$ cat src/rtl/shift_sched_32_pkg.sv
// Shared constants for the two-requester shift/rotate scheduler.
// Contents: operation encodings, FSM state encodings, data/amount widths.
// Everything here is pure declarations; no logic or timing.
package shift_sched_32_pkg;

    localparam int DATA_W = 32;
    localparam int AMT_W  = 5;

    // Operation encodings carried on reqN_op; 101..111 are reserved.
    typedef enum logic [2:0] {
        OP_ROR  = 3'b000,
        OP_ROL  = 3'b001,
        OP_SHR  = 3'b010,
        OP_SHL  = 3'b011,
        OP_SHRA = 3'b100
    } op_t;

    // Scheduler FSM states.
    typedef enum logic [1:0] {
        ST_IDLE = 2'd0,
        ST_EXEC = 2'd1,
        ST_RESP = 2'd2
    } state_t;

endpackage

$ cat src/rtl/shift_sched_32_if.sv
// Request/response bundle between two requesters, one consumer and the scheduler.
// Ports: req0_*/req1_* valid-ready operation channels, rsp_* result channel.
// master = requester/consumer side, slave = scheduler side.
interface shift_sched_32_if;
    import shift_sched_32_pkg::*;

    logic                req0_valid;
    logic                req0_ready;
    logic [2:0]          req0_op;
    logic [DATA_W-1:0]   req0_a;
    logic [AMT_W-1:0]    req0_amt;

    logic                req1_valid;
    logic                req1_ready;
    logic [2:0]          req1_op;
    logic [DATA_W-1:0]   req1_a;
    logic [AMT_W-1:0]    req1_amt;

    logic                rsp_valid;
    logic                rsp_ready;
    logic [DATA_W-1:0]   rsp_z;
    logic                rsp_id;
    logic                rsp_err;

    modport master (
        output req0_valid, req0_op, req0_a, req0_amt,
        output req1_valid, req1_op, req1_a, req1_amt,
        output rsp_ready,
        input  req0_ready, req1_ready,
        input  rsp_valid, rsp_z, rsp_id, rsp_err
    );

    modport slave (
        input  req0_valid, req0_op, req0_a, req0_amt,
        input  req1_valid, req1_op, req1_a, req1_amt,
        input  rsp_ready,
        output req0_ready, req1_ready,
        output rsp_valid, rsp_z, rsp_id, rsp_err
    );

endinterface

$ cat src/rtl/rot_mask_32.sv
// Purpose: 32-bit rotate-right core plus per-op masking (ROR/ROL/SHR/SHL/SHRA).
// Latency: purely combinational. Backpressure: none.
// Ports: a operand, op encoding, amt amount -> z result, err (reserved op, z=0).
module rot_mask_32
    import shift_sched_32_pkg::*;
(
    input  logic [DATA_W-1:0] a,
    input  logic [2:0]        op,
    input  logic [AMT_W-1:0]  amt,
    output logic [DATA_W-1:0] z,
    output logic              err
);

    logic              left;
    logic [AMT_W-1:0]  r;
    logic [DATA_W-1:0] z_rot;
    logic [DATA_W-1:0] keep_hi;
    logic [DATA_W-1:0] keep_lo;

    always_comb begin
        // Left operations reuse the right rotator with amount (32 - amt) mod 32,
        // which in 5 bits is simply the two's complement of amt.
        left    = (op == OP_ROL) || (op == OP_SHL);
        r       = left ? (5'd0 - amt) : amt;
        // r == 0 makes the left term shift by 32, which yields 0 and leaves z_rot = a.
        z_rot   = (a >> r) | (a << (6'd32 - {1'b0, r}));
        keep_hi = 32'hFFFF_FFFF >> amt;   // bits that survive a right shift
        keep_lo = 32'hFFFF_FFFF << amt;   // bits that survive a left shift
        z       = z_rot;
        err     = 1'b0;
        case (op)
            OP_ROR, OP_ROL: z = z_rot;
            OP_SHR:         z = z_rot & keep_hi;
            OP_SHL:         z = z_rot & keep_lo;
            OP_SHRA:        z = (z_rot & keep_hi) | (a[31] ? ~keep_hi : 32'd0);
            default: begin
                z   = '0;
                err = 1'b1;
            end
        endcase
    end

endmodule

$ cat src/rtl/shift_sched_32.sv
// Purpose: shares one rotate/mask datapath between two requesters, round-robin, one op in flight.
// Latency: accept cycle -> EXEC -> RESP; rsp_valid is high two cycles after the accept cycle.
// Backpressure: result held stable until rsp_ready; no request accepted outside IDLE (1 op / 3 cycles).
// Ports: clk, reset_n (async, active-low), bus (slave modport of shift_sched_32_if).
module shift_sched_32
    import shift_sched_32_pkg::*;
(
    input  logic             clk,
    input  logic             reset_n,
    shift_sched_32_if.slave  bus
);

    state_t            state;
    logic              last_gnt;
    logic [2:0]        op_q;
    logic [DATA_W-1:0] a_q;
    logic [AMT_W-1:0]  amt_q;
    logic              id_q;

    logic              rsp_valid_q;
    logic [DATA_W-1:0] rsp_z_q;
    logic              rsp_id_q;
    logic              rsp_err_q;

    logic              gnt_id;
    logic              idle_ok;
    logic              rdy0;
    logic              rdy1;
    logic              xfer;
    logic [DATA_W-1:0] dp_z;
    logic              dp_err;

    // On a tie the requester not granted last wins; otherwise the lone valid one.
    assign gnt_id  = (bus.req0_valid && bus.req1_valid) ? ~last_gnt : bus.req1_valid;
    // reset_n gates ready so it is low for the whole time reset is held.
    assign idle_ok = (state == ST_IDLE) && reset_n;
    assign rdy0    = idle_ok && bus.req0_valid && !gnt_id;
    assign rdy1    = idle_ok && bus.req1_valid &&  gnt_id;
    assign xfer    = rdy0 || rdy1;

    assign bus.req0_ready = rdy0;
    assign bus.req1_ready = rdy1;
    assign bus.rsp_valid  = rsp_valid_q;
    assign bus.rsp_z      = rsp_z_q;
    assign bus.rsp_id     = rsp_id_q;
    assign bus.rsp_err    = rsp_err_q;

    rot_mask_32 u_rot_mask (
        .a   (a_q),
        .op  (op_q),
        .amt (amt_q),
        .z   (dp_z),
        .err (dp_err)
    );

    always_ff @(posedge clk or negedge reset_n) begin
        if (!reset_n) begin
            state       <= ST_IDLE;
            last_gnt    <= 1'b1;   // requester 0 wins the first tie
            op_q        <= '0;
            a_q         <= '0;
            amt_q       <= '0;
            id_q        <= 1'b0;
            rsp_valid_q <= 1'b0;
            rsp_z_q     <= '0;
            rsp_id_q    <= 1'b0;
            rsp_err_q   <= 1'b0;
        end else begin
            case (state)
                ST_IDLE: begin
                    if (xfer) begin
                        op_q     <= gnt_id ? bus.req1_op  : bus.req0_op;
                        a_q      <= gnt_id ? bus.req1_a   : bus.req0_a;
                        amt_q    <= gnt_id ? bus.req1_amt : bus.req0_amt;
                        id_q     <= gnt_id;
                        last_gnt <= gnt_id;
                        state    <= ST_EXEC;
                    end
                end
                ST_EXEC: begin
                    rsp_z_q     <= dp_z;
                    rsp_err_q   <= dp_err;
                    rsp_id_q    <= id_q;
                    rsp_valid_q <= 1'b1;
                    state       <= ST_RESP;
                end
                ST_RESP: begin
                    if (bus.rsp_ready) begin
                        rsp_valid_q <= 1'b0;
                        state       <= ST_IDLE;
                    end
                end
                default: state <= ST_IDLE;
            endcase
        end
    end

endmodule
$ cat src/flat_wrapper.sv
// flat-port wrapper written by rule: the top's interface ports become plain ports
module shift_sched_32_flat import shift_sched_32_pkg::*;
  (clk, reset_n, bus_req0_valid, bus_req0_op, bus_req0_a, bus_req0_amt, bus_req1_valid, bus_req1_op, bus_req1_a, bus_req1_amt, bus_rsp_ready, bus_req0_ready, bus_req1_ready, bus_rsp_valid, bus_rsp_z, bus_rsp_id, bus_rsp_err);
  shift_sched_32_if bus_i ();
  input  logic clk;
  input  logic reset_n;
  input wire logic [$bits(bus_i.req0_valid)-1:0] bus_req0_valid;
  input wire logic [$bits(bus_i.req0_op)-1:0] bus_req0_op;
  input wire logic [$bits(bus_i.req0_a)-1:0] bus_req0_a;
  input wire logic [$bits(bus_i.req0_amt)-1:0] bus_req0_amt;
  input wire logic [$bits(bus_i.req1_valid)-1:0] bus_req1_valid;
  input wire logic [$bits(bus_i.req1_op)-1:0] bus_req1_op;
  input wire logic [$bits(bus_i.req1_a)-1:0] bus_req1_a;
  input wire logic [$bits(bus_i.req1_amt)-1:0] bus_req1_amt;
  input wire logic [$bits(bus_i.rsp_ready)-1:0] bus_rsp_ready;
  output wire logic [$bits(bus_i.req0_ready)-1:0] bus_req0_ready;
  output wire logic [$bits(bus_i.req1_ready)-1:0] bus_req1_ready;
  output wire logic [$bits(bus_i.rsp_valid)-1:0] bus_rsp_valid;
  output wire logic [$bits(bus_i.rsp_z)-1:0] bus_rsp_z;
  output wire logic [$bits(bus_i.rsp_id)-1:0] bus_rsp_id;
  output wire logic [$bits(bus_i.rsp_err)-1:0] bus_rsp_err;
  assign bus_i.req0_valid = bus_req0_valid;
  assign bus_i.req0_op = bus_req0_op;
  assign bus_i.req0_a = bus_req0_a;
  assign bus_i.req0_amt = bus_req0_amt;
  assign bus_i.req1_valid = bus_req1_valid;
  assign bus_i.req1_op = bus_req1_op;
  assign bus_i.req1_a = bus_req1_a;
  assign bus_i.req1_amt = bus_req1_amt;
  assign bus_i.rsp_ready = bus_rsp_ready;
  assign bus_req0_ready = bus_i.req0_ready;
  assign bus_req1_ready = bus_i.req1_ready;
  assign bus_rsp_valid = bus_i.rsp_valid;
  assign bus_rsp_z = bus_i.rsp_z;
  assign bus_rsp_id = bus_i.rsp_id;
  assign bus_rsp_err = bus_i.rsp_err;
  shift_sched_32 u_core (.clk(clk), .reset_n(reset_n), .bus(bus_i));
endmodule
$ cat config.mk
export PLATFORM = ihp-sg13g2
export DESIGN_NAME = shift_sched_32_flat
export DESIGN_NICKNAME = d
export VERILOG_FILES = /design/src/rtl/shift_sched_32_pkg.sv /design/src/rtl/shift_sched_32_if.sv /design/src/rtl/rot_mask_32.sv /design/src/rtl/shift_sched_32.sv /design/src/flat_wrapper.sv
export SDC_FILE = /design/constraint.sdc
export NUM_CORES = 1
export LEC_CHECK = 0
export BUFFER_PORTS_ARGS = -buffer_cell sg13g2_buf_1
export CORE_ASPECT_RATIO = 0.5
export CORE_UTILIZATION = 55
export CTS_CLUSTER_DIAMETER = 30
export CTS_CLUSTER_SIZE = 8
export DETAILED_ROUTE_END_ITERATION = 10
export PLACE_DENSITY = 0.75
export SYNTH_ARGS = -nofsm -noshare
export SYNTH_HDL_FRONTEND = slang
export SYNTH_SLANG_ARGS = --single-unit
export TNS_END_PERCENT = 10
$ cat constraint.sdc
create_clock -name clk -period 3.81 [get_ports clk]
set_input_delay 0.5715 -clock clk [delete_from_list [all_inputs] [get_ports clk]]
set_output_delay 0.5715 -clock clk [all_outputs]
set_load 0.03 [all_outputs]
Yosys cells after proc, flatten, opt, wreduce, memory -nomap -nowiden

Cells that the tools add are included.

Muxes and demuxes: 13
Equal/unequal tests: 8
$add $sub $neg: 2
Shift operators: 4
Bitwise logic cells: 6
Reduce and logical (&&, ||, !) cells: 17

Operators with widths:

| cell                                                                 | number |
|---|---|
| 32-bit one-hot mux with 4 select lines                               | 1 |
| 32-bit AND                                                           | 2 |
| 32-bit two-way mux                                                   | 2 |
| 32-bit bitwise OR                                                    | 2 |
| 32-bit inverter                                                      | 1 |
| 32-bit by 5-bit left shift with 32-bit output, first input constant  | 1 |
| 32-bit by 6-bit left shift with 32-bit output                        | 1 |
| 32-bit by 5-bit right shift with 32-bit output                       | 1 |
| 32-bit by 5-bit right shift with 32-bit output, first input constant | 1 |
| 5-bit two-way mux                                                    | 2 |
| 3-bit by 2-bit == test with 1-bit output, second input constant      | 2 |
| 1-bit logical AND                                                    | 6 |
| 2-bit one-hot mux with 3 select lines                                | 1 |
| 2-bit AND reduction                                                  | 3 |
| 6-bit by 5-bit subtractor with 6-bit output, first input constant    | 1 |
| 5-bit OR reduction                                                   | 1 |
| 1-bit by 5-bit subtractor with 5-bit output, first input constant    | 1 |
| 2-bit two-way mux                                                    | 2 |
| 3-bit by 1-bit == test with 1-bit output, second input constant      | 1 |
| 3-bit == test, second input constant                                 | 1 |
| 3-bit logical NOT                                                    | 1 |
| 1-bit two-way mux                                                    | 3 |
| 3-bit two-way mux                                                    | 1 |
| 2-bit by 1-bit == test with 1-bit output, second input constant      | 1 |
| 10 further kinds                                                     | 11 |

Input bits: 85
Bits in registers: 79
Word-level logic and storage cells: 60
Output and inout port bits: 37

Longest topological paths before layout

Gate-level depths: netlist of the first run.

Depth after elaboration: 9
Depth in mapped cells: 12
Mapped depth without buffers: 8

Cells and area by module

Synthesis of the first run repeated with hierarchy kept, for this count alone.

Cells, all modules: 1,265
Area, all modules: 16,897.5 sq um

By module, submodules not included:

| module         | seq. area each (sq um) | cells an instance | area each (sq um) | instances |
|---|---|---|---|---|
| rot_mask_32    | 0.0                    | 974               | 10,701.0          | 1 |
| shift_sched_32 | 3,870.1                | 291               | 6,196.5           | 1 |

Worst setup path before layout of the first run

Ideal clock, no wire load.

Path type: input -> output
Start: input port bus_req0_valid
End: output port bus_req1_ready
Required time: 3.239 ns
Path buffers: 3
Stages on the path: 5
Slack: 1.901 ns
Arrival: 1.337 ns
Path through: buf_1 a21oi_1 buf_1 buf_1 and2_1

Longest elaborated chain between the ends: 3

RTL lines:

| item              | RTL line             | RTL |
|---|---|---|
| from (decl)       | flat_wrapper.sv:7    | `input wire logic [$bits(bus_i.req0_valid)-1:0] bus_req0_valid;` |
| 1-bit logical AND | shift_sched_32.sv:34 | `assign gnt_id = (bus.req0_valid && bus.req1_valid) ? ~last_gnt : bus.req1_valid;` |
| 1-bit two-way mux | shift_sched_32.sv:34 |  |
| 1-bit logical AND | shift_sched_32.sv:38 | `assign rdy1 = idle_ok && bus.req1_valid && gnt_id;` |
| to (decl)         | flat_wrapper.sv:17   | `output wire logic [$bits(bus_i.req1_ready)-1:0] bus_req1_ready;` |

No other way between the ends.

Worst setup path after layout of the first run

Start: register u_core.op_q[0]
End: register u_core.rsp_z_q[7], in the netlist u_core.bus.rsp_z[7]

Longest elaborated chain between the ends: 9
Elaborated cells on any way between the ends: 16
Those cells by class: add/sub (1); eq/ne (4); shift (2); mux (2); bitwise (4); reduce/logical (3)

RTL lines:

| item                                                                                                 | RTL line                             | RTL |
|---|---|---|
| from (decl)                                                                                          | shift_sched_32.sv:15                 | `logic [2:0] op_q;` |
| from (signal assigned)                                                                               | shift_sched_32.sv:72                 | `op_q <= gnt_id ? bus.req1_op : bus.req0_op;` |
| 3-bit by 1-bit == test with 1-bit output or 3-bit by 2-bit == test with 1-bit output (tied branches) | rot_mask_32.sv:23, rot_mask_32.sv:31 |  |
| 1-bit logical OR                                                                                     | rot_mask_32.sv:23                    | `left = (op == OP_ROL) \|\| (op == OP_SHL);` |
| 5-bit two-way mux                                                                                    | rot_mask_32.sv:24                    | `r = left ? (5'd0 - amt) : amt;` |
| 6-bit by 5-bit subtractor with 6-bit output                                                          | rot_mask_32.sv:26                    | `z_rot = (a >> r) \| (a << (6'd32 - {1'b0, r}));` |
| 32-bit by 6-bit left shift with 32-bit output                                                        | rot_mask_32.sv:26                    |  |
| 32-bit bitwise OR                                                                                    | rot_mask_32.sv:26                    |  |
| 32-bit AND                                                                                           | rot_mask_32.sv:33, rot_mask_32.sv:35 |  |
| 32-bit bitwise OR                                                                                    | rot_mask_32.sv:35                    | `OP_SHRA: z = (z_rot & keep_hi) \| (a[31] ? ~keep_hi : 32'd0);` |
| 32-bit one-hot mux with 4 select lines (*)                                                           | rot_mask_32.sv:31                    | `case (op)` |
| to (signal assigned)                                                                                 | shift_sched_32.sv:81                 | `rsp_z_q <= dp_z;` |
| to (decl)                                                                                            | shift_sched_32.sv:21                 | `logic [DATA_W-1:0] rsp_z_q;` |

Mark *: on every way between the ends. The rest lies on a longest branch, timed or not.
A chain may end at the register's enable or synchronous reset.

==> out/metrics.cfg, run 1 <==
[run_status]
status=finished, violations left
violations=max-fanout violations

[flow_run]
maxCapViolations=0

[grt]
grt.overflow.total=0
grt_max_degree=17
grt_pass1_wl_um=85690
grt_pass1_vias=11820
track_usage=0.1574
antenna_found_initial=0

[sta]
fanout_violations=1
timing.final.hold_violations=0
slew_violations=0
slew_headroom=0.6725
setup_viol=0
finClkSkew_ns=0.007891
worst_pin_slew_ns=0.8211
period_share=0.7769
tns_ns=0
fmax_mhz=337.8
post-route-min-period_ns=2.960
rsz0062_at_grt=no

[detailed_routing]
drtAntennaViolNets=0
post-route-drc-count=0
wl_per_cell_um=35.63
drtIter0Drc=1776
wl_um=57750
dr.pass1.iters=5
avgViaCountPerCell=7.906
vias=12820

[clocking]
cts_buffers=17
clkTransAtPathRegs_ns=0.03
cts_buffer_depth=2
cts.sinks=79
htree_levels=4
cts_resized=0
cts_hold_buf=0
insertion_delay_ns=0.30
root_buffer=buf_8
cts_setup_buffers=0
cts_tree=done

[synthesis]
synth_area_per_cell_um2=12.19
yosys_register_bits=79
synthesis.area_um2=17840
syn-instance-count=1464
synth_flop_cell=dfrbpq_1
synth_nets=1549
yosysWarningCount=1
seq_area_frac_synth=0.2169
synth_cell_types=36

[worst_hold_path]
hold_class=flop to flop

[cells_and_area]
final_common_cell=buf_1
layout_common_cells=buf_1 (307), o21ai_1 (179), a21oi_1 (162)
num-fill-cells=1786
diodes=0
syn_to_final_growth_pct=8.136
drive_above_1_share=0.02036
fin_nets=1707

[setup_path]
cp_data_required_time_ns=3.98
cp_max_fo=8
critical_path_arrival_ns=3.13
cp-start-kind=flop
worstSetupEndpointType=flop
crit_type=flop to flop

[placed_design]
io_buffers=121
dp_hpwl_um=47130
gp_congestion=0.6524

[floorplanning]
tap_cells=0
start_util=0.5622
die_y_um=162.4
die_w_um=289.7
core_um2=31730
die-area_um2=47040
rows=33
ios=122

==> flip-flops by register name (all words and copies together), names as in the netlist <==
register,flops
u_core.a_q,32
u_core.bus.rsp_z,32
u_core.amt_q,5
u_core.op_q,3
u_core.state,2
u_core.bus.rsp_err,1
u_core.bus.rsp_id,1
u_core.bus.rsp_valid,1
u_core.id_q,1
u_core.last_gnt,1
==> worst max-delay path, cell delays in order (launching register included) <==
cell      delay (ns)
dfrbpq_1        0.31
nor2b_2         0.26
buf_1           0.23
xnor2_1         0.22
buf_1           0.30
mux2_1          0.25
nor4_1          0.68
a22oi_1         0.23
nand3_1         0.15
nand2_1         0.08
o21ai_1         0.10
==> synth_stat cells (3+ instances only) <==
| cell type | instances | area [µm²] |
|---|---|---|
| o21ai_1 | 179 | 1624 |
| a21oi_1 | 162 | 1470 |
| nor2_1 | 143 | 1038 |
| nand2_1 | 137 | 994.3 |
| buf_1 | 105 | 762.0 |
| mux2_1 | 85 | 1542 |
| dfrbpq_1 | 79 | 3870 |
| a221oi_1 | 63 | 914.5 |
| a22oi_1 | 51 | 553.3 |
| nor3_1 | 49 | 444.5 |
| and2_1 | 43 | 390.1 |
| nand3_1 | 43 | 390.1 |
| buf_2 | 40 | 362.9 |
| inv_1 | 39 | 212.3 |
| nand2b_1 | 37 | 335.7 |
| or2_1 | 31 | 281.2 |
| nor4_1 | 29 | 315.7 |
| a21o_1 | 20 | 254.0 |
| nor2b_1 | 17 | 154.2 |
| buf_4 | 15 | 217.7 |
| mux4_1 | 15 | 571.5 |
| nand4_1 | 15 | 163.3 |
| xnor2_1 | 15 | 217.7 |
| nand3b_1 | 9 | 114.3 |
| and3_1 | 8 | 101.6 |
| buf_8 | 8 | 188.7 |
| nor2_2 | 8 | 87.09 |
| or3_1 | 6 | 76.20 |
| nor3_2 | 3 | 48.99 |
| or4_1 | 3 | 43.55 |
==> through the flow <==
stage / hold WS (ns) / cell area [µm²] / std cells / utilization / worst slack [ns]
after floorplan: 0.2863 / 17840 / 1464 / - / 1.901
after global placement: 0.2718 / 18540 / 1603 / 0.5842 / 1.136
after detailed placement: 0.2775 / 18540 / 1603 / 0.5842 / 1.062
after CTS: 0.2856 / 19290 / 1621 / 0.6079 / 1.067
after global routing: 0.2949 / 19290 / 1621 / 0.6079 / 0.8244
final: 0.2831 / 19290 / 1621 / 0.6079 / 0.8499
==> cell families after synthesis <==
family	synth area share
multiplexers	0.1185
AND/OR/NAND/NOR	0.2835
AO/OA/AOI/OAI	0.2707
buffers and inverters	0.09815
XOR/XNOR	0.01221
flip-flops	0.2169
==> per-layer routing <==
layer   part of all wire  GRT usage  vias to the layer above  routed length (µm)
Metal1                 -          -                     5624                   -
Metal5             0.021   0.002831                        -                1194
Metal4              0.13    0.01934                      161                7684
Metal3              0.46     0.2647                     1282               26600
Metal2              0.39     0.3545                     5749               22270
==> cell type report <==
cell class              instances  area (µm²)  share of cell area
clock inverters                 1       5.443           0.0002821
clock buffers                  17       749.3             0.03884
multi-input cells            1177       12220              0.6334
inverters                      40       219.5             0.01138
flip-flops and latches         79        3870              0.2006
repair buffers                307        2228              0.1155
==> worst paths after layout <==
kind / startpoint / to / depth (start not counted) / slack (ns)
worst max-delay path: u_core.op_q[0] / u_core.bus.rsp_z[7] / 10 / 0.85
worst min-delay path: u_core.bus.rsp_err / u_core.bus.rsp_err / 2 / 0.28
worst max register to register: u_core.op_q[0] / u_core.bus.rsp_z[7] / 10 / 0.85
worst min register to register: u_core.bus.rsp_err / u_core.bus.rsp_err / 2 / 0.28
max in group asynchronous: reset_n / u_core.bus.rsp_z[5] / 4 / 2.37
min in group asynchronous: reset_n / u_core.a_q[15] / 1 / 0.75
Power of run 1 is not shown: default switching activity piles up to over one toggle a cycle in this logic, so the estimate is an artifact.
==> inputs of run 2 (changes only) <==
ABC_AREA = 1   (was unset)
CORE_UTILIZATION = 54   (was 55)
PLACE_DENSITY = 0.79   (was 0.75)
clock period = 2.6 ns   (was 3.81 ns; I/O delays follow)
==> run 2 against run 1 <==
Effect of this change:
- the flow still finishes with violations (max-fanout violations)
- worst setup slack lost 0.55 ns
- non-clock buffer count shrank 47
- core utilization grew 2.7 points
- first-iteration DRC count shrank 37%
- critical path type unchanged
- highest routed layer unchanged
==> out/metrics.cfg, run 2 <==
[setup_path]
path_common_cell=nand2_1  ; was buf_1
r2r_start=u_core.amt_q[1]  ; was u_core.op_q[0]
worstSetupEndpointType=flop  ; unchanged
slowest_delay_ns=0.24  ; was 0.68 ns
cp-start-kind=flop  ; unchanged
crit_family=simple AND/OR/NAND/NOR gates  ; unchanged
crit_type=flop to flop  ; unchanged
critical-path-slowest-cell=dfrbpq_1  ; was nor4_1
crit_chain=buf_1, nand2_1, nand2_1, nand2_1, buf_1, buf_1, nand2_1, o21ai_1, o21ai_1, nand2_1, nand2_1, nand2_1, nand3_1, nand2b_1, a21oi_1  ; was nor2b_2, buf_1, xnor2_1, buf_1, mux2_1, nor4_1, a22oi_1, nand3_1, nand2_1, o21ai_1
crit_buf_inv=3  ; was 2
startpoint=u_core.amt_q[1]  ; was u_core.op_q[0]
cp_data_required_time_ns=2.77  ; was 3.98 ns
cp_max_fo=7  ; was 8
critical_path_arrival_ns=2.48  ; was 3.13 ns

[detailed_routing]
avgViaCountPerCell=6.650  ; was 7.906
wl_per_cell_um=26.43  ; was 35.63 µm
drtAntennaViolNets=0  ; unchanged
wl_um=39090  ; was 57,750 µm
wl_metal2_um=17450  ; was 22,270 µm
vias=9836  ; was 12,820
dr.pass1.iters=5  ; unchanged
dr_wl_metal4_um=3456  ; was 7684 µm
post-route-drc-count=0  ; unchanged
drtIter0Drc=1118  ; was 1,776
metal3_length_um=17570  ; was 26,600 µm

[synthesis]
synth_cell_types=28  ; was 36
synth_top_area_cell=dfrbpq_1  ; unchanged
synth_nets=1379  ; was 1,549
synthesis.area_um2=13900  ; was 17,840 µm²
synth.top_cell.area_share=0.2784  ; was 0.2169
synth_area_per_cell_um2=10.74  ; was 12.19 µm²
syn-instance-count=1294  ; was 1,464
synth_area_leaders=dfrbpq_1 (28%), nand2_1 (13%), nand3_1 (12%)  ; was dfrbpq_1 (22%), o21ai_1 (9.1%), mux2_1 (8.6%)
yosysMostFrequentCell=nand2_1  ; was o21ai_1
synth_commonest_cells=nand2_1 (252), nand3_1 (186), a21oi_1 (171)  ; was o21ai_1 (179), a21oi_1 (162), nor2_1 (143)
synth_flop_cell=dfrbpq_1  ; unchanged
seq_area_frac_synth=0.2784  ; was 0.2169
yosysWarningCount=1  ; unchanged
yosys_register_bits=79  ; unchanged

[placed_design]
dp_hpwl_um=32480  ; was 47,130 µm
pre_cts_slack_ns=0.4420  ; was 1.062 ns
io_buffers=121  ; unchanged
gp_congestion=0.6175  ; was 0.6524

[worst_hold_path]
hold_class=primary input to flop  ; was flop to flop
min_from=bus_rsp_ready  ; was u_core.bus.rsp_err

[floorplanning]
die_w_um=261.9  ; was 289.7 µm
start_util=0.5598  ; was 0.5622
ios=122  ; unchanged
rows=29  ; was 33
core_um2=24840  ; was 31,730 µm²
die-area_um2=38880  ; was 47,040 µm²
tap_cells=0  ; unchanged
die_y_um=148.5  ; was 162.4 µm

[sta]
period_share=0.8859  ; was 0.7769
rsz0062_at_grt=no  ; unchanged
fmax_mhz=434.2  ; was 337.8 MHz
slew_headroom=0.8449  ; was 0.6725
post-route-min-period_ns=2.303  ; was 2.960 ns
slew_violations=0  ; unchanged
finClkSkew_ns=0.008879  ; was 0.007891 ns
timing.final.hold_violations=0  ; unchanged
worst_pin_slew_ns=0.3888  ; was 0.8211 ns
fin_ws_ns=0.2967  ; was 0.8499 ns
tns_ns=0  ; unchanged
setup_viol=0  ; unchanged
fanout_violations=1  ; unchanged

[cells_and_area]
layout_common_cells=buf_1 (256), nand2_1 (252), nand3_1 (186)  ; was buf_1 (307), o21ai_1 (179), a21oi_1 (162)
drive_above_1_share=0.02366  ; was 0.02036
final_common_cell=buf_1  ; unchanged
syn_to_final_growth_pct=13.50  ; was 8.136%
seq_area_um2=3870  ; unchanged
num-fill-cells=1401  ; was 1,786
fin_nets=1565  ; was 1,707
multi_input_area_um2=8591  ; was 12,220 µm²
diodes=0  ; unchanged

[grt]
antenna_found_initial=0  ; unchanged
grt_pass1_vias=9292  ; was 11,820
grt_max_degree=17  ; unchanged
grt.overflow.total=0  ; unchanged
track_usage=0.1304  ; was 0.1574
grt_pass1_wl_um=59990  ; was 85,690 µm

[clocking]
cts_resized=0  ; unchanged
cts_buffer_depth=2  ; unchanged
clkTransAtPathRegs_ns=0.03  ; about the same
root_buffer=buf_8  ; unchanged
insertion_delay_ns=0.30  ; about the same
htree_levels=4  ; unchanged
cts_hold_buf=0  ; unchanged
cts_tree=done  ; unchanged
cts_setup_buffers=0  ; unchanged
cts_buffers=17  ; unchanged
cts.sinks=79  ; unchanged

[run_status]
status=finished, violations left  ; unchanged
violations=max-fanout violations  ; unchanged

[flow_run]
maxCapViolations=0  ; unchanged

-- run 2: changes by cell type after synthesis, moves of 31 or more --
cell      before  now
nand3_1       43  186
nand2_1      137  252
mux2_1        85    1
inv_1         39  114
o21ai_1      179  112
a221oi_1      63   13
nor3_1        49    5
buf_1        105   63
and2_1        43    2
nand2b_1      37   70
or2_1         31    0
-- run 2: cell type report --
cell class,count,share of cell area
clock inverter,1,0.0003450
inverter,120,0.04232
multi-input combinational,1002,0.5445
sequential,79,0.2453
timing repair buffer,260,0.1201
clock buffer,17,0.04749
-- run 2: routing by layer --
layer,up-vias,global-route usage,part of all wire
Metal1,4731,-,-
Metal5,-,0.004684,0.016
Metal2,4375,0.3059,0.45
Metal4,44,0.006649,0.088
Metal3,686,0.2149,0.45
-- run 2: cell families (layout without fill, tap and decap cells) --
kind of cell	after synthesis	after routing	share of synthesized area
AND/OR/NAND/NOR	671	671	0.3900
XOR/XNOR	3	3	0.003133
multiplexers	1	1	0.001305
flip-flops	79	79	0.2784
AO/OA/AOI/OAI	327	327	0.2235
buffers and inverters	213	398	0.1036
-- run 2: final timing paths --
path	endpoint	slack, ns	cells after the start
worst max-delay path	u_core.bus.rsp_z[17]	0.30	15
worst min-delay path	u_core.bus.rsp_valid	0.25	2
worst max register to register	u_core.bus.rsp_z[17]	0.30	15
worst min register to register	u_core.bus.rsp_valid	0.29	2
max in group asynchronous	u_core.bus.rsp_z[28]	1.19	5
min in group asynchronous	u_core.a_q[14]	0.45	1
-- run 2: metrics by stage --
stage	instances	instance area, µm²	utilization	hold slack [ns]
after global routing	1479	15780	0.6353	0.2390
after CTS	1479	15780	0.6353	0.2133
after detailed placement	1461	15020	0.6049	0.2867
final	1479	15780	0.6353	0.2531
after global placement	1461	15020	0.6049	0.2775
after floorplan	1294	13900	-	0.2719
Power of run 2 is left out for the same reason.
==> inputs of run 3 (changes only) <==
clock period = 2.1 ns   (was 2.6 ns; I/O delays follow)
==> run 3 against run 2 <==
Effect of this change:
- via count rose by 2.0%
- routed wire length rose by 2.7%
- the run still ends with max-fanout violations unresolved
- highest routed layer unchanged
- non-clock buffer count rose by 23
==> out/metrics.cfg, run 3 (synthesis results as in run 2) <==
[floorplanning]
tap_cells=0  ; unchanged
ios=122  ; unchanged
start_util=0.5598  ; unchanged
die-area_um2=38880  ; unchanged
rows=29  ; unchanged
core_um2=24840  ; unchanged
die_y_um=148.5  ; unchanged
die_w_um=261.9  ; unchanged

[detailed_routing]
dr.pass1.iters=5  ; unchanged
avgViaCountPerCell=6.676  ; was 6.650
post-route-drc-count=0  ; unchanged
wl_per_cell_um=26.73  ; was 26.43 µm
drtIter0Drc=912  ; was 1,118
vias=10030  ; was 9,836
wl_um=40140  ; was 39,090 µm
drtAntennaViolNets=0  ; unchanged

[placed_design]
dp_hpwl_um=33320  ; was 32,480 µm
io_buffers=121  ; unchanged
gp_congestion=0.6458  ; was 0.6175
place_inst=1480  ; was 1,461

[cells_and_area]
layout_common_cells=buf_1 (259), nand2_1 (252), nand3_1 (186)  ; was buf_1 (256), nand2_1 (252), nand3_1 (186)
diodes=0  ; unchanged
final_cells=1502  ; was 1,479
fin_nets=1588  ; was 1,565
final_common_cell=buf_1  ; unchanged
num-fill-cells=1380  ; was 1,401
seq_area_um2=3870  ; unchanged
drive_above_1_share=0.03728  ; was 0.02366
syn_to_final_growth_pct=15.35  ; was 13.50%
multi_input_area_um2=8597  ; was 8591 µm²

[sta]
rsz0062_at_grt=no  ; unchanged
slew_violations=0  ; unchanged
post-route-min-period_ns=1.981  ; was 2.303 ns
timing.final.hold_violations=0  ; unchanged
fmax_mhz=504.9  ; was 434.2 MHz
finClkSkew_ns=0.01263  ; was 0.008879 ns
tns_ns=0  ; unchanged
fanout_violations=1  ; unchanged
slew_headroom=0.8788  ; was 0.8449
setup_viol=0  ; unchanged
worst_pin_slew_ns=0.3039  ; was 0.3888 ns
period_share=0.9431  ; was 0.8859
hold-worst-slack_ns=0.1726  ; was 0.2531 ns

[grt]
grt_pass1_vias=9621  ; was 9,292
grt.overflow.total=0  ; unchanged
grt_max_degree=17  ; unchanged
track_usage=0.1340  ; was 0.1304
antenna_found_initial=0  ; unchanged
grt_pass1_wl_um=61310  ; was 59,990 µm

[setup_path]
critical_path_arrival_ns=2.16  ; was 2.48 ns
cp-start-kind=flop  ; unchanged
cp_max_fo=7  ; unchanged
r2r_cells=14  ; was 15
cp_data_required_time_ns=2.28  ; was 2.77 ns
worstSetupEndpointType=flop  ; unchanged
crit_type=flop to flop  ; unchanged

[clocking]
cts_buffer_depth=2  ; unchanged
root_buffer=buf_8  ; unchanged
insertion_delay_ns=0.30  ; about the same
cts.sinks=79  ; unchanged
cts_buffers=17  ; unchanged
cts_tree=done  ; unchanged
clkTransAtPathRegs_ns=0.03  ; about the same
htree_levels=4  ; unchanged

[flow_run]
maxCapViolations=0  ; unchanged

[worst_hold_path]
whs_path_depth=2  ; unchanged
hold_class=primary input to flop  ; unchanged

[run_status]
status=finished, violations left  ; unchanged
violations=max-fanout violations  ; unchanged

run 3: area by class of cell:
type | count | area share
inverters | 120 | 0.04164
multi-input cells | 1002 | 0.5361
repair buffers | 283 | 0.1339
flip-flops and latches | 79 | 0.2413
clock buffers | 17 | 0.04673
clock inverters | 1 | 0.0003394
run 3: worst max-delay path, cell delays in order, from the launching register on:
cell and delay (ns):
dfrbpq_1 0.27, inv_1 0.16, nand2_2 0.15, nand2_1 0.09, xnor2_1 0.14, inv_2 0.06
buf_1 0.16, buf_1 0.18, buf_1 0.17, nand3_1 0.11, o21ai_1 0.06, nand2_1 0.07
nand3_1 0.09, nand2b_1 0.09, a21oi_1 0.07
run 3: timing repair:
item                       4_1_cts  5_1_grt
hold buffers                     0        0
resized for setup                0        4
setup buffers                    0        4
setup endpoints to repair        0       20
run 3: metrics by stage:
| stage | setup WS (ns) | utilization | instance area (µm²) |
|---|---|---|---|
| 2_1_floorplan | 0.5937 | - | 13900 |
| 3_3_place_gp | 0.2407 | 0.6136 | 15240 |
| 3_5_place_dp | 0.1196 | 0.6136 | 15240 |
| 4_1_cts | 0.1318 | 0.6440 | 15990 |
| 5_1_grt | 0.005637 | 0.6457 | 16040 |
| 6_report | 0.1195 | 0.6457 | 16040 |
run 3: layer usage:
metal	track usage	share of wire	vias to the layer above	wire length, µm
Metal5	0.005479	0.016	-	626
Metal4	0.01089	0.097	52	3888
Metal3	0.2233	0.45	716	18210
Metal2	0.3060	0.43	4487	17420
Metal1	-	-	4773	-
run 3: worst paths after layout:
check | slack (ns) | from | end
max | 0.12 | u_core.amt_q[2] | u_core.bus.rsp_z[12]
min | 0.17 | bus_rsp_ready | u_core.bus.rsp_valid
max reg2reg | 0.12 | u_core.amt_q[2] | u_core.bus.rsp_z[12]
min reg2reg | 0.29 | u_core.bus.rsp_valid | u_core.bus.rsp_valid
max in group asynchronous | 0.72 | reset_n | u_core.bus.rsp_z[29]
min in group asynchronous | 0.56 | reset_n | u_core.a_q[20]
Power of run 3 is left out for the same reason.
